## config.mk

```make
export PLATFORM = ihp-sg13g2
export DESIGN_NAME = cpu_bus_master
export DESIGN_NICKNAME = d
export VERILOG_FILES = /design/src/rtl/cpu_bus_master.sv
export SDC_FILE = /design/constraint.sdc
export NUM_CORES = 1
export LEC_CHECK = 0
export BUFFER_PORTS_ARGS = -buffer_cell sg13g2_buf_1
export CAP_MARGIN = 20
export CORE_MARGIN = 18
export CORE_UTILIZATION = 50
export CTS_CLUSTER_SIZE = 8
export DETAILED_ROUTE_END_ITERATION = 6
export MAX_ROUTING_LAYER = Metal4
export PLACE_DENSITY = 0.78
export SYNTH_ARGS = -nofsm -noshare
export SYNTH_HDL_FRONTEND = slang
export SYNTH_SLANG_ARGS = --single-unit
export TNS_END_PERCENT = 100
```

## constraint.sdc

```tcl
create_clock -name i_cpu_clk -period 2.8 [get_ports i_cpu_clk]
set_clock_uncertainty 0.1 [all_clocks]
set_input_delay 0.28 -clock i_cpu_clk [delete_from_list [all_inputs] [get_ports i_cpu_clk]]
set_output_delay 0.28 -clock i_cpu_clk [all_outputs]
set_load 0.03 [all_outputs]
```

## src/rtl/cpu_bus_master.sv

```systemverilog
// Byte-serial bus master: runs a 1/2/4-byte load or store as 8-bit beats with wait states.
// Optional STROBE wait timeout is compiled in with `define CPU_BUS_TIMEOUT_EN.
module cpu_bus_master #(
  parameter int ADDR_W  = 32,
  parameter int DATA_W  = 32,
  parameter int TIMEOUT = 255
) (
  input  logic              i_cpu_clk,
  input  logic              i_rst,
  input  logic              i_req_valid,
  output logic              o_req_ready,
  input  logic              i_req_we,
  input  logic [ADDR_W-1:0] i_req_addr,
  input  logic [1:0]        i_req_size,
  input  logic [DATA_W-1:0] i_req_wdata,
  output logic              o_rsp_valid,
  output logic [DATA_W-1:0] o_rsp_rdata,
  output logic              o_rsp_err,
  output logic              o_bus_clk,
  output logic              o_bus_we,
  output logic [ADDR_W-1:0] o_bus_addr,
  output logic [7:0]        o_bus_data,
  input  logic [7:0]        i_bus_data,
  input  logic              i_bus_data_ready
);

  localparam int NB = DATA_W / 8;

  localparam logic [1:0] S_IDLE   = 2'd0;
  localparam logic [1:0] S_SETUP  = 2'd1;
  localparam logic [1:0] S_STROBE = 2'd2;
  localparam logic [1:0] S_RESP   = 2'd3;

  if (TIMEOUT < 1 || (DATA_W != 8 && DATA_W != 16 && DATA_W != 32)) begin : g_bad_param
    $error("cpu_bus_master: illegal DATA_W or TIMEOUT");
  end

  logic [1:0]        state_q, state_d;
  logic              we_q, we_d;
  logic [ADDR_W-1:0] addr_q, addr_d;
  logic [DATA_W-1:0] wdata_q, wdata_d;
  logic [1:0]        last_q, last_d;
  logic [1:0]        beat_q, beat_d;
  logic [DATA_W-1:0] rdata_q, rdata_d;
  logic [DATA_W-1:0] rsp_rdata_q, rsp_rdata_d;
  logic              rsp_err_q, rsp_err_d;
`ifdef CPU_BUS_TIMEOUT_EN
  localparam int CNT_W = ($clog2(TIMEOUT + 1) > 8) ? $clog2(TIMEOUT + 1) : 8;
  logic [CNT_W-1:0]  cnt_q, cnt_d;
`endif

  logic              accept;
  logic              size_ok;
  logic              bus_act;
  logic [7:0]        wbyte;
  logic [DATA_W-1:0] rdata_cap;
  logic [DATA_W-1:0] rdata_nxt;

  assign accept  = i_req_valid && (state_q == S_IDLE);
  assign size_ok = (i_req_size != 2'd3) && ((32'd1 << i_req_size) <= 32'(NB));
  assign bus_act = (state_q == S_SETUP) || (state_q == S_STROBE);

  always_comb begin
    wbyte     = 8'h00;
    rdata_cap = rdata_q;
    for (int k = 0; k < NB; k++) begin
      if (beat_q == 2'(k)) begin
        wbyte                 = wdata_q[8*k +: 8];
        rdata_cap[8*k +: 8]   = i_bus_data;
      end
    end
    rdata_nxt = we_q ? rdata_q : rdata_cap;
  end

  always_comb begin
    state_d     = state_q;
    we_d        = we_q;
    addr_d      = addr_q;
    wdata_d     = wdata_q;
    last_d      = last_q;
    beat_d      = beat_q;
    rdata_d     = rdata_q;
    rsp_rdata_d = rsp_rdata_q;
    rsp_err_d   = rsp_err_q;
`ifdef CPU_BUS_TIMEOUT_EN
    cnt_d       = cnt_q;
`endif
    case (state_q)
      S_IDLE: begin
        if (accept) begin
          if (size_ok) begin
            we_d    = i_req_we;
            addr_d  = i_req_addr;
            wdata_d = i_req_wdata;
            // Index of the final beat: 0, 1 or 3 for 1, 2 or 4 bytes.
            last_d  = {i_req_size[1], i_req_size[1] | i_req_size[0]};
            beat_d  = 2'd0;
            rdata_d = '0;
            state_d = S_SETUP;
          end else begin
            rsp_err_d   = 1'b1;
            rsp_rdata_d = '0;
            state_d     = S_RESP;
          end
        end
      end
      S_SETUP: begin
`ifdef CPU_BUS_TIMEOUT_EN
        cnt_d   = '0;
`endif
        state_d = S_STROBE;
      end
      S_STROBE: begin
        if (i_bus_data_ready) begin
          rdata_d = rdata_nxt;
          if (beat_q == last_q) begin
            rsp_rdata_d = rdata_nxt;
            rsp_err_d   = 1'b0;
            state_d     = S_RESP;
          end else begin
            beat_d  = beat_q + 2'd1;
            state_d = S_SETUP;
          end
        end
`ifdef CPU_BUS_TIMEOUT_EN
        else if (cnt_q == CNT_W'(TIMEOUT - 1)) begin
          // This wait cycle brings the count to TIMEOUT: abort keeping captured bytes.
          rsp_rdata_d = rdata_q;
          rsp_err_d   = 1'b1;
          state_d     = S_RESP;
        end else begin
          cnt_d = cnt_q + CNT_W'(1);
        end
`endif
      end
      default: begin
        state_d = S_IDLE;
      end
    endcase
  end

  always_ff @(posedge i_cpu_clk or posedge i_rst) begin
    if (i_rst) begin
      state_q     <= S_IDLE;
      we_q        <= 1'b0;
      addr_q      <= '0;
      wdata_q     <= '0;
      last_q      <= 2'd0;
      beat_q      <= 2'd0;
      rdata_q     <= '0;
      rsp_rdata_q <= '0;
      rsp_err_q   <= 1'b0;
`ifdef CPU_BUS_TIMEOUT_EN
      cnt_q       <= '0;
`endif
    end else begin
      state_q     <= state_d;
      we_q        <= we_d;
      addr_q      <= addr_d;
      wdata_q     <= wdata_d;
      last_q      <= last_d;
      beat_q      <= beat_d;
      rdata_q     <= rdata_d;
      rsp_rdata_q <= rsp_rdata_d;
      rsp_err_q   <= rsp_err_d;
`ifdef CPU_BUS_TIMEOUT_EN
      cnt_q       <= cnt_d;
`endif
    end
  end

  // Bus outputs decode straight from state flops so reset drops them at once.
  assign o_req_ready = (state_q == S_IDLE);
  assign o_rsp_valid = (state_q == S_RESP);
  assign o_rsp_rdata = rsp_rdata_q;
  assign o_rsp_err   = rsp_err_q;
  assign o_bus_clk   = (state_q == S_STROBE);
  assign o_bus_we    = bus_act && we_q;
  assign o_bus_addr  = bus_act ? (addr_q + ADDR_W'(beat_q)) : '0;
  assign o_bus_data  = (bus_act && we_q) ? wbyte : 8'h00;

endmodule
```

## Word level (Yosys, flattened, before mapping)

Cells that the tools add are included.

- Bits in registers: 136
- Latch bits: 0
- Bits in writable memories: 0
- Memory bits (read-only): 0
- Output and inout port bits: 77
- Logic and storage cells: 75
- Memories: 0

- $add $sub $neg: 2
- $mul: 0
- Divide/modulo/power cells: 0
- Magnitude comparators: 1
- Equality and inequality tests: 14
- Shift-type cells: 1
- Multiplexer cells: 35
- Bitwise operators: 1
- Reduce and logical (&&, ||, !) cells: 12

Operators with widths:

| kind | count |
|---|---|
| 32-bit two-way mux | 9 |
| 32-bit case mux with 2 select lines | 2 |
| 8-bit two-way mux | 9 |
| 32-bit by 2-bit adder with 32-bit output | 1 |
| 32-bit by 3-bit <= comparator with 1-bit output (second input constant) | 1 |
| 1-bit by 2-bit << shifter with 32-bit output (first input constant) | 1 |
| 2-bit two-way mux | 8 |
| 5-bit AND reduction | 2 |
| 2-bit == test (second input constant) | 4 |
| 2-bit by 1-bit inequality test with 1-bit output (second input constant) | 4 |
| 2-bit inequality test (second input constant) | 3 |
| 2-bit case mux with 3 select lines | 1 |
| 2-bit by 1-bit == test with 1-bit output (second input constant) | 2 |
| 2-bit logical NOT | 2 |
| 1-bit two-way mux | 4 |
| 2-bit case mux with 2 select lines | 1 |
| 4-bit AND reduction | 1 |
| 1-bit logical AND | 3 |
| 3-bit AND reduction | 1 |
| 2-bit by 1-bit adder with 2-bit output (second input constant) | 1 |
| 2-bit == test | 1 |
| 1-bit case mux with 2 select lines | 1 |
| 2-bit AND reduction | 1 |
| 2-bit nonzero test | 1 |
| other kinds (2) | 2 |

## Logic depth before layout (Yosys ltp)

Gate-level depths: netlist (run 1).

- Depth after elaboration: 6
- Depth in mapped cells: 9
- Depth with buffers taken out: 6

## Worst setup path before layout (run 1)

OpenSTA, ideal clock, no wires.

- Path kind: register to output
- Start point: register addr_q[17]
- End point: output o_bus_addr[23]
- Arrival time: 1168 ps
- Data required time: 2420 ps
- Slack: 1252 ps
- Stages on the path, launching flop included: 8
- Cell sequence: dfrbpq_1 -> and4_2 -> and4_1 -> nand4_1 -> buf_4 -> buf_16 -> xnor2_1 -> nor2_1

- Cells in the longest elaborated chain, start to end: 2

Ends and longest elaborated chain:

| item | line | source |
|---|---|---|
| start: declaration | 40 | `logic [ADDR_W-1:0] addr_q, addr_d;` |
| start signal: assignment | 159 | `addr_q <= addr_d;` |
| 32-bit by 2-bit adder with 32-bit output | 179 | `assign o_bus_addr = bus_act ? (addr_q + ADDR_W'(beat_q)) : '0;` |
| 32-bit two-way mux | 179 |  |
| end: declaration | 21 | `output logic [ADDR_W-1:0] o_bus_addr,` |

No other way between the ends.

## Final worst setup path (run 1)

- Start point: register beat_q[0]
- End point: output o_bus_addr[29]

- Cells in the longest elaborated chain, start to end: 2

Ends and longest elaborated chain:

| item | line | source |
|---|---|---|
| start: declaration | 43 | `logic [1:0] beat_q, beat_d;` |
| start signal: assignment | 162 | `beat_q <= beat_d;` |
| 32-bit by 2-bit adder with 32-bit output | 179 |  |
| 32-bit two-way mux | 179 |  |

No other way between the ends.

==> impl_metrics.tcl, run 1 <==
set metrics [dict create \
    yosys_warnings 1 \
    ys_ff_latch 136 \
    clk_pin_slew_ps 20 \
    antenna_cells 0 \
    antenna_found_initial 0 \
    start_kind "flop" \
    criticalPathCategory "reg -> out" \
    dpl_cell_area_mm2 0.01366 \
    routed_wl_mm 26.91 \
    period_minus_slack_ps 2382 \
    violations "fanout limit" \
    ys.flop_type "dfrbpq_1" \
    syn_nets 734 \
    end_kind "primary output" \
    synth-xor-area-share_pct 2.755 \
    drt_pass1_iterations 4 \
    rr_startpoint "beat_q[1]" \
    n_fill_cell 1102 \
    r2r_setup_slack_ps 1000 \
    ir_drop_mv 19.75 \
    cts_tree "built" \
    drv_cap 0 \
    cts_sinks 136 \
    worst_pin_slew_ps 517.6 \
    num_rows 41 \
    finalSetupTns_ps 0 \
    max_freq_mhz 419.8 \
    grt_overflow 0 \
    power.density_mw_per_mm2 566.5 \
    fin_area_mm2 0.01624 \
    avgRoutedWirePerCell_um 28.39 \
    die_h_um 195.0 \
    htree_levels 5 \
    cts_setup_buffers 0 \
    endpoint "o_bus_addr[29]" \
    grt_start_max_net_pins 17 \
    synth_area_mm2 0.01265 \
    r2r_cells 8 \
    drive_gt1_share_pct 7.173 \
    clockBufferDepth 3 \
    finalCritPeriodShare_pct 85.07 \
    finalHoldViolCount 0 \
    min_path_cells 2 \
    port_buffers 155 \
    rsz0062_at_grt "false" \
    io_pins 156 \
    finalMaxSlewViolations 0 \
    synth.yosys.seq_area_share_pct 52.68 \
    die_area_mm2 0.03804 \
    via_per_inst 6.031 \
    worstPathMaxFanout 8 \
    yosysUniqueCellTypes 36 \
    root_buffer "buf_8" \
    ant_nets 0 \
    start_util_pct 51.52 \
    clock_latency_ps 370 \
    drtIter0Drc 243 \
    rr_endpoint "o_rsp_rdata[29]" \
    synth_comb_area_leader "multiplexers" \
    mostFrequentLayoutCell "buf_1" \
    maxSlewHeadroom_pct 79.36 \
    place.detailed.hpwl_mm 19.10 \
    required_ps 2420 \
    synth.area.mux_share_pct 16.47 \
    grt_pass1_vias 5886 \
    multi_input_area_mm2 0.005338 \
    synthCells 655 \
    route.detailed.drc 0 \
    nets 1021 \
    status "complete, but fails checks" \
    drv_fanout 1 \
    cts_buffers 49 \
    syn_area_per_cell_um2 19.31 \
    core_area_mm2 0.02455 \
    synth_compound_area_share_pct 7.517 \
    num_vias 5717 \
    synthToLayoutAreaGrowth_pct 28.41 \
    gp_congestion 0.6773 \
    arrival_ps 2000 \
    track_usage_pct 13.02 \
    grt_pass1_wl_mm 41.34 \
    hold_class "in -> reg" \
    setup_viol 0 \
    seq_area_mm2 0.006662 \
    die-width_um 195.0 \
    taps 0 \
    final_cell_mix "buf_1 (222), dfrbpq_1 (136), nand2_1 (115)" \
    crit_path_start "beat_q[0]" \
    p_leak_nw 658.4 \
    synth_simple_gate_area_share_pct 15.47 \
]
-- state kept, by name, indices dropped and copies added, names as in the netlist --
name / cells
addr_q: 32
o_rsp_rdata: 32
we_q: 1
last_q: 2
o_rsp_err: 1
state_q: 2
wdata_q: 32
beat_q: 2
rdata_q: 32
-- how the worst min path moves through the flow --
stage                               start         endpoint  slack (ps)
after CTS                     i_req_valid       state_q[1]           2
after global placement    o_rsp_rdata[29]  o_rsp_rdata[29]         170
after global routing       i_req_addr[26]       addr_q[26]         0.7
final                      i_req_addr[26]       addr_q[26]          20
after floorplan                rdata_q[1]       rdata_q[1]         160
after detailed placement  o_rsp_rdata[31]  o_rsp_rdata[31]         170
-- critical path, cell delays in order, from the launching register on --
cell and delay, ps:
dfrbpq_1 280, nand2_2 90, o21ai_1 210, nand4_1 420, buf_1 220, or3_1 170, a21oi_1 70, buf_1 180
-- through the flow --
step | hold WS [ps] | utilization, % | instances | setup slack [ps] | power (mW)
2_1_floorplan | 162.2 | - | 655 | 1025 | 6.094
3_3_place_gp | 170.7 | 55.65 | 828 | 847.6 | 6.694
3_5_place_dp | 174.4 | 55.65 | 828 | 802.3 | 6.748
4_1_cts | 2.125 | 65.48 | 938 | 393.6 | 9.207
5_1_grt | 0.7322 | 66.15 | 948 | 207.0 | 9.621
6_report | 19.69 | 66.15 | 948 | 418.0 | 9.199
-- cell usage after synthesis, types with 2 or more instances --
cell type | instances | share of area (%)
inv_1 | 6 | 0.26
nor2b_1 | 8 | 0.57
nand2b_1 | 3 | 0.22
o21ai_1 | 69 | 4.9
buf_1 | 16 | 0.92
buf_2 | 18 | 1.3
nor2_1 | 29 | 1.7
nand2_1 | 115 | 6.6
nand4_1 | 14 | 1.2
or3_1 | 12 | 1.2
a22oi_1 | 2 | 0.17
nand3_1 | 13 | 0.93
dfrbpq_1 | 136 | 53
xnor2_1 | 8 | 0.92
or2_1 | 3 | 0.22
xor2_1 | 16 | 1.8
mux4_1 | 8 | 2.4
buf_4 | 8 | 0.92
nand2b_2 | 2 | 0.23
buf_8 | 7 | 1.3
and2_1 | 10 | 0.72
mux2_1 | 98 | 14
and4_1 | 4 | 0.46
a21oi_1 | 29 | 2.1
a21o_1 | 2 | 0.20
nand2_2 | 9 | 0.77
-- layer usage --
layer / vias to the layer above / wire length, um / global-route usage (%)
Metal1: 2970 / - / -
Metal2: 2596 / 14640 / 24.25
Metal3: 151 / 11260 / 14.09
Metal4: 0 / 1007 / 0.4043
Metal5: - / 0 / -
-- where the power goes --
| group | internal [mW] | total (mW) | switching (mW) |
|---|---|---|---|
| sequential | 3.66 | 4.02 | 0.366 |
| clock | 1.70 | 2.40 | 0.699 |
| combinational | 1.15 | 2.78 | 1.63 |
-- repair_timing --
action,4_1_cts,5_1_grt
hold buffers,53,10
resized for setup,0,0
setup endpoints to repair,0,0
hold endpoints to repair,53,10
-- cell families after synthesis --
family | after synthesis
and+or+nand+nor | 229
muxes | 106
DFF | 136
AOI/OAI and AO/OA | 103
xor gates and xnor gates | 24
buffers and inverters | 57
-- final cells by class --
class	instances	share of cell area, %
multi-input combinational	462	32.87
timing repair buffer	286	16.31
clock buffer	49	9.263
inverter	7	0.2570
sequential	136	41.03
clock inverter	8	0.2682
(Power assumes the default switching activity.)
==> run 2, diff against run 1 <==
--- a/config.mk
+++ b/config.mk
@@ -13,6 +13,8 @@
 export DETAILED_ROUTE_END_ITERATION = 6
 export MAX_ROUTING_LAYER = Metal4
 export PLACE_DENSITY = 0.78
+export REMOVE_ABC_BUFFERS = 1
+export SLEW_MARGIN = 20
 export SYNTH_ARGS = -nofsm -noshare
 export SYNTH_HDL_FRONTEND = slang
 export SYNTH_SLANG_ARGS = --single-unit
==> constraint.sdc (replaced) <==
create_clock -name i_cpu_clk -period 2.8 [get_ports i_cpu_clk]
set_clock_uncertainty 0.1 [all_clocks]
set_input_delay 0.28 -clock i_cpu_clk [delete_from_list [all_inputs] [get_ports i_cpu_clk]]
set_output_delay 0.28 -clock i_cpu_clk [all_outputs]
set_load 0.05 [all_outputs]
==> run 2 against run 1 <==
Power is 4.5% higher. Highest routed layer unchanged. Setup slack got worse by 91 ps. The flow still finishes with violations (fanout limit). Critical endpoint is now o_bus_addr[21]. First-iteration DRC count is 7.4% higher. Die area did not move.
==> impl_metrics.tcl, run 2 (same netlist as run 1, synthesis figures left out) <==
set metrics [dict create \
    drv_fanout 1 \
    antenna_cells 0 \
    r2r_setup_slack_ps 840 \
    gp_congestion 0.7487 \
    routed_wl_mm 26.95 \
    start_kind "flop" \
    synthToLayoutAreaGrowth_pct 26.87 \
    cts_tree "built" \
    r2r_cells 8 \
    share_comb_of_total_power_pct 33.2 \
    arrival_ps 2090 \
    grt_start_max_net_pins 17 \
    max_stage_delay_ps 290 \
    hold_path_end "addr_q[10]" \
    cp_top_family "simple AND/OR/NAND/NOR gates" \
    cp_common_cell "buf_1" \
    swShare_pct 32.49 \
    drt_pass1_iterations 5 \
    rsz0062_at_grt "false" \
    stdcell_count 935 \
    port_buffers 155 \
    start_util_pct 51.52 \
    core_area_mm2 0.02455 \
    ir_drop_mv 9.806 \
    hp-start "i_req_addr[10]" \
    power_switching_mw 3.124 \
    grt_pass1_vias 5954 \
    worstPathMaxFanout 7 \
    drive_gt1_share_pct 7.273 \
    cts_sinks 136 \
    nets 1008 \
    p_leak_nw 666.0 \
    route.detailed.drc 0 \
    grt_overflow 0 \
    finalCritPeriodShare_pct 88.31 \
    power.density_mw_per_mm2 599.3 \
    min_path_cells 2 \
    worst_pin_slew_ps 574.7 \
    setup_viol 0 \
    utilization_pct 65.36 \
    htree_levels 5 \
    status "complete, but fails checks" \
    rr_startpoint "beat_q[1]" \
    clockPowerShare_pct 24.8 \
    taps 0 \
    finalMaxSlewViolations 0 \
    fin_area_mm2 0.01604 \
    drtIter0Drc 261 \
    worstPathCellList "nand2_2 -> o21ai_1 -> buf_1 -> nand3_1 -> or3_1 -> a21oi_1 -> buf_1" \
    crit_slowest_cell "nand3_1" \
    finalHoldViolCount 0 \
    place.detailed.hpwl_mm 18.91 \
    internal-power_mw 6.491 \
    cts_setup_buffers 0 \
    die_area_mm2 0.03804 \
    ant_nets 0 \
    crit_buf_inv 2 \
    io_pins 156 \
    grt_pass1_wl_mm 42.08 \
    end_kind "primary output" \
    placed_cells 826 \
    root_buffer "buf_8" \
    rr_endpoint "o_rsp_rdata[2]" \
    via_per_inst 6.087 \
    maxSlewHeadroom_pct 77.08 \
    clock_latency_ps 360 \
    violations "fanout limit" \
    max_freq_mhz 404.4 \
    ctsResizeCount 0 \
    antenna_found_initial 0 \
    drv_cap 0 \
    die-width_um 195.0 \
    mostFrequentLayoutCell "buf_1" \
    avgRoutedWirePerCell_um 28.82 \
    seqPwrFrac_pct 42.0 \
    dpl_cell_area_mm2 0.01365 \
    num_rows 41 \
    cts_buffers 49 \
    required_ps 2420 \
    final_cell_mix "buf_1 (219), dfrbpq_1 (136), nand2_1 (115)" \
    criticalPathCategory "reg -> out" \
    num_vias 5691 \
    track_usage_pct 13.15 \
    hold_buffers 50 \
    clockBufferDepth 3 \
    hold_class "in -> reg" \
    period_minus_slack_ps 2473 \
    die_h_um 195.0 \
    clk_pin_slew_ps 30 \
]
[run 2: area by class of cell]
type                    count  area, um^2
inverters                   7       39.92
fillers                  1116        8504
clock buffers              49        1504
flip-flops and latches    136        6662
multi-input cells         462        5338
clock inverters             8       43.55
repair buffers            273        2457
[run 2: power by group through the flow]
stage | logic, mW | registers, mW | clock network, mW
after floorplan | 2.22 | 4.18 | 0
after global placement | 3.08 | 4.02 | 0
after detailed placement | 3.11 | 4.04 | 0
after CTS | 3.17 | 4.02 | 2.40
after global routing | 3.42 | 4.11 | 2.50
final | 3.19 | 4.03 | 2.39
[run 2: worst max path at each step]
stage,startpoint,end,slack (ps),cells after the start
after CTS,beat_q[0],o_bus_addr[27],360,7
after global placement,beat_q[0],o_bus_addr[31],790,7
after detailed placement,beat_q[0],o_bus_addr[27],750,7
final,beat_q[0],o_bus_addr[21],330,7
after global routing,beat_q[0],o_bus_addr[26],170,7
after floorplan,i_rst,addr_q[0],-110,1
[run 2: metal layers]
metal	up-vias	wire (um)	global-route usage, %
Metal1	2931	-	-
Metal2	2590	13970	24.08
Metal3	170	12010	14.80
Metal5	-	0	-
Metal4	0	969	0.06931
[run 2: through the flow]
stage                     setup WS, ps  total power, mW  hold slack [ps]  setup TNS (ps)
final                            327.2            9.616            12.76               0
after global routing             169.6            10.04           0.4071               0
after CTS                        357.7            9.597           0.3146               0
after detailed placement         748.4            7.147            174.9               0
after global placement           793.5            7.100            171.3               0
after floorplan                 -110.3            6.402            162.2          -15010
==> run 3, diff against run 2 <==
--- a/config.mk
+++ b/config.mk
@@ -5,10 +5,11 @@
 export SDC_FILE = /design/constraint.sdc
 export NUM_CORES = 1
 export LEC_CHECK = 0
+export ABC_AREA = 1
 export BUFFER_PORTS_ARGS = -buffer_cell sg13g2_buf_1
 export CAP_MARGIN = 20
 export CORE_MARGIN = 18
-export CORE_UTILIZATION = 50
+export CORE_UTILIZATION = 49
 export CTS_CLUSTER_SIZE = 8
 export DETAILED_ROUTE_END_ITERATION = 6
 export MAX_ROUTING_LAYER = Metal4
==> run 3 against run 2 <==
The run still ends with fanout limit unresolved. Critical path type unchanged. Utilization increased by 1.7 points. Routed wire length is 4.8% lower. Worst hold slack better by 1.4 ps. Clock power about the same. Largest power group unchanged.
==> impl_metrics.tcl, run 3 <==
set metrics [dict create \
    antenna_cells 0 \
    clock_latency_ps 370 \
    synthCells 661 \
    internal-power_mw 6.087 \
    worst_pin_slew_ps 616.9 \
    synthTopCellsByCount "dfrbpq_1 (136), mux2_1 (80), inv_1 (76), o21ai_1 (72), a21oi_1 (65)" \
    clockBufferDepth 3 \
    status "complete, but fails checks" \
    drt_pass1_iterations 5 \
    io_pins 156 \
    seqPwrFrac_pct 42.0 \
    grt_overflow 0 \
    dpl_cell_area_mm2 0.01312 \
    syn_area_per_cell_um2 17.79 \
    n_fill_cell 1055 \
    violations "fanout limit" \
    required_ps 2420 \
    route.detailed.drc 0 \
    via_per_inst 5.820 \
    pre_cts_slack_ps 145.9 \
    place.detailed.hpwl_mm 17.78 \
    fin_area_mm2 0.01568 \
    synth.most_common_cell "dfrbpq_1" \
    grt_pass1_wl_mm 38.19 \
    hold_ws_ps 14.20 \
    synth.yosys.seq_area_share_pct 56.65 \
    core_area_mm2 0.02337 \
    ant_nets 0 \
    finalMaxSlewViolations 0 \
    utilization_pct 67.10 \
    yosys-top-cells-area "dfrbpq_1 (57%), mux2_1 (12%), o21ai_1 (5.6%)" \
    die_area_mm2 0.03645 \
    max_freq_mhz 382.8 \
    power_switching_mw 2.726 \
    track_usage_pct 12.76 \
    power.total_mw 8.813 \
    ys_ff_latch 136 \
    die-width_um 190.9 \
    routed_wl_mm 25.64 \
    ir_drop_mv 8.680 \
    synth_area_mm2 0.01176 \
    setup_viol 0 \
    synthToLayoutAreaGrowth_pct 33.34 \
    clk_pin_slew_ps 30 \
    gp_congestion 0.7154 \
    start_kind "flop" \
    start_util_pct 50.33 \
    num_rows 40 \
    taps 0 \
    drive_gt1_share_pct 8.086 \
    multi_input_area_mm2 0.004376 \
    seq_area_mm2 0.006666 \
    maxSlewHeadroom_pct 75.40 \
    grt_pass1_vias 5611 \
    metal3_length_mm 11.24 \
    drtIter0Drc 322 \
    grt_start_max_net_pins 17 \
    synth_top_area_share_pct 56.65 \
    mostFrequentLayoutCell "buf_1" \
    worstPathMaxFanout 7 \
    synth_top_area_cell "dfrbpq_1" \
    clockPowerShare_pct 27.4 \
    cts_tree "built" \
    arrival_ps 2230 \
    yosys_warnings 1 \
    topRoutingLayerUsed "Metal4" \
    final_cell_mix "buf_1 (224), dfrbpq_1 (134), inv_1 (84)" \
    wl_metal2_mm 13.53 \
    port_buffers 155 \
    num_vias 5686 \
    period_minus_slack_ps 2612 \
    finalCritPeriodShare_pct 93.30 \
    ys.flop_type "dfrbpq_1" \
    drv_fanout 1 \
    drv_cap 0 \
    htree_levels 5 \
    root_buffer "buf_8" \
    dr_wl_metal4_um 875 \
    avgRoutedWirePerCell_um 26.25 \
    die_h_um 190.9 \
    yosysUniqueCellTypes 23 \
    finalHoldViolCount 0 \
    cts_buffers 49 \
    cts_sinks 136 \
    antenna_found_initial 0 \
    swShare_pct 30.93 \
    power.density_mw_per_mm2 562.0 \
    hold_class "in -> reg" \
    share_comb_of_total_power_pct 30.6 \
    end_kind "primary output" \
    layout_setup_ws_ps 187.7 \
    p_leak_nw 610.3 \
    nets 1050 \
    criticalPathCategory "reg -> out" \
]
## run 3: changes by cell type in the layout (fill, tap and decap cells not counted), moves of 9 or more
cell     change
a21oi_1     +36
nor2_1      +31
mux2_1      -18
inv_1       +70
a22oi_1     +15
nand2_1     -58
xor2_1      -16
nor3_1      +26
or3_1       -12
nand4_1      -9
buf_2       +10
## run 3: final cells by class
class	instances	share of cell area, %
clock buffer	49	9.592
clock inverter	8	0.2777
inverter	76	2.638
multi-input combinational	414	27.91
sequential	136	42.51
timing repair buffer	294	17.08
## run 3: cell families (layout without fill, tap and decap cells)
family / Yosys count / in the layout / share of synthesized area (%)
flops: 136 / 136 / 56.65
buf+inv: 111 / 427 / 6.140
compound gates: 154 / 154 / 12.14
xor+xnor: 2 / 2 / 0.2469
simple gates: 178 / 178 / 12.48
mux: 80 / 80 / 12.34
## run 3: worst max-delay path, stage by stage, from the launching register on
cell and delay, ps:
dfrbpq_2 220, nor2_1 60, o21ai_1 130, nand4_1 110, buf_2 110, nor3_2 100, nand4_1 150, nor3_2 140
nand3_1 150, buf_2 130, nor3_2 110, and2_1 130, nor2_1 50, nor3_1 110, buf_4 160
## run 3: metrics by stage
stage / std cells / TNS (ps)
floorplan: 626 / -34820
global placement: 854 / 0
detailed placement: 854 / 0
CTS: 963 / 0
global route: 977 / -19.99
finish: 977 / 0
## run 3: path summary, 6_finish.rpt
kind	to	start	depth (start not counted)	slack, ps
setup / recovery	o_bus_addr[19]	beat_q[1]	14	190
hold / removal	wdata_q[30]	i_req_wdata[30]	2	10
setup reg to reg	o_rsp_rdata[10]	state_q[0]	6	1020
hold reg to reg	rdata_q[13]	rdata_q[13]	2	200
max in group asynchronous	rdata_q[14]	i_rst	5	1740
min in group asynchronous	o_rsp_rdata[25]	i_rst	2	170
## run 3: metal layers
metal   up-vias  GRT usage (%)
Metal5        -              -
Metal4        0         0.1838
Metal3      154          14.61
Metal2     2569          22.94
Metal1     2963              -
## run 3: power by group through the flow
stage	Sequential (mW)	Combinational, mW	Clock, mW
finish	3.70	2.70	2.41
global route	3.74	2.90	2.53
CTS	3.69	2.65	2.43
detailed placement	3.71	2.58	0
global placement	3.70	2.56	0
floorplan	3.72	2.01	0
## run 3: repair_timing
action	CTS	global route
hold buffers	45	11
cloned	0	0
setup buffers	7	3
endpoints found under the setup margin	16	18
pin swaps	6	6
resized for setup	5	4
hold endpoints to repair	45	11
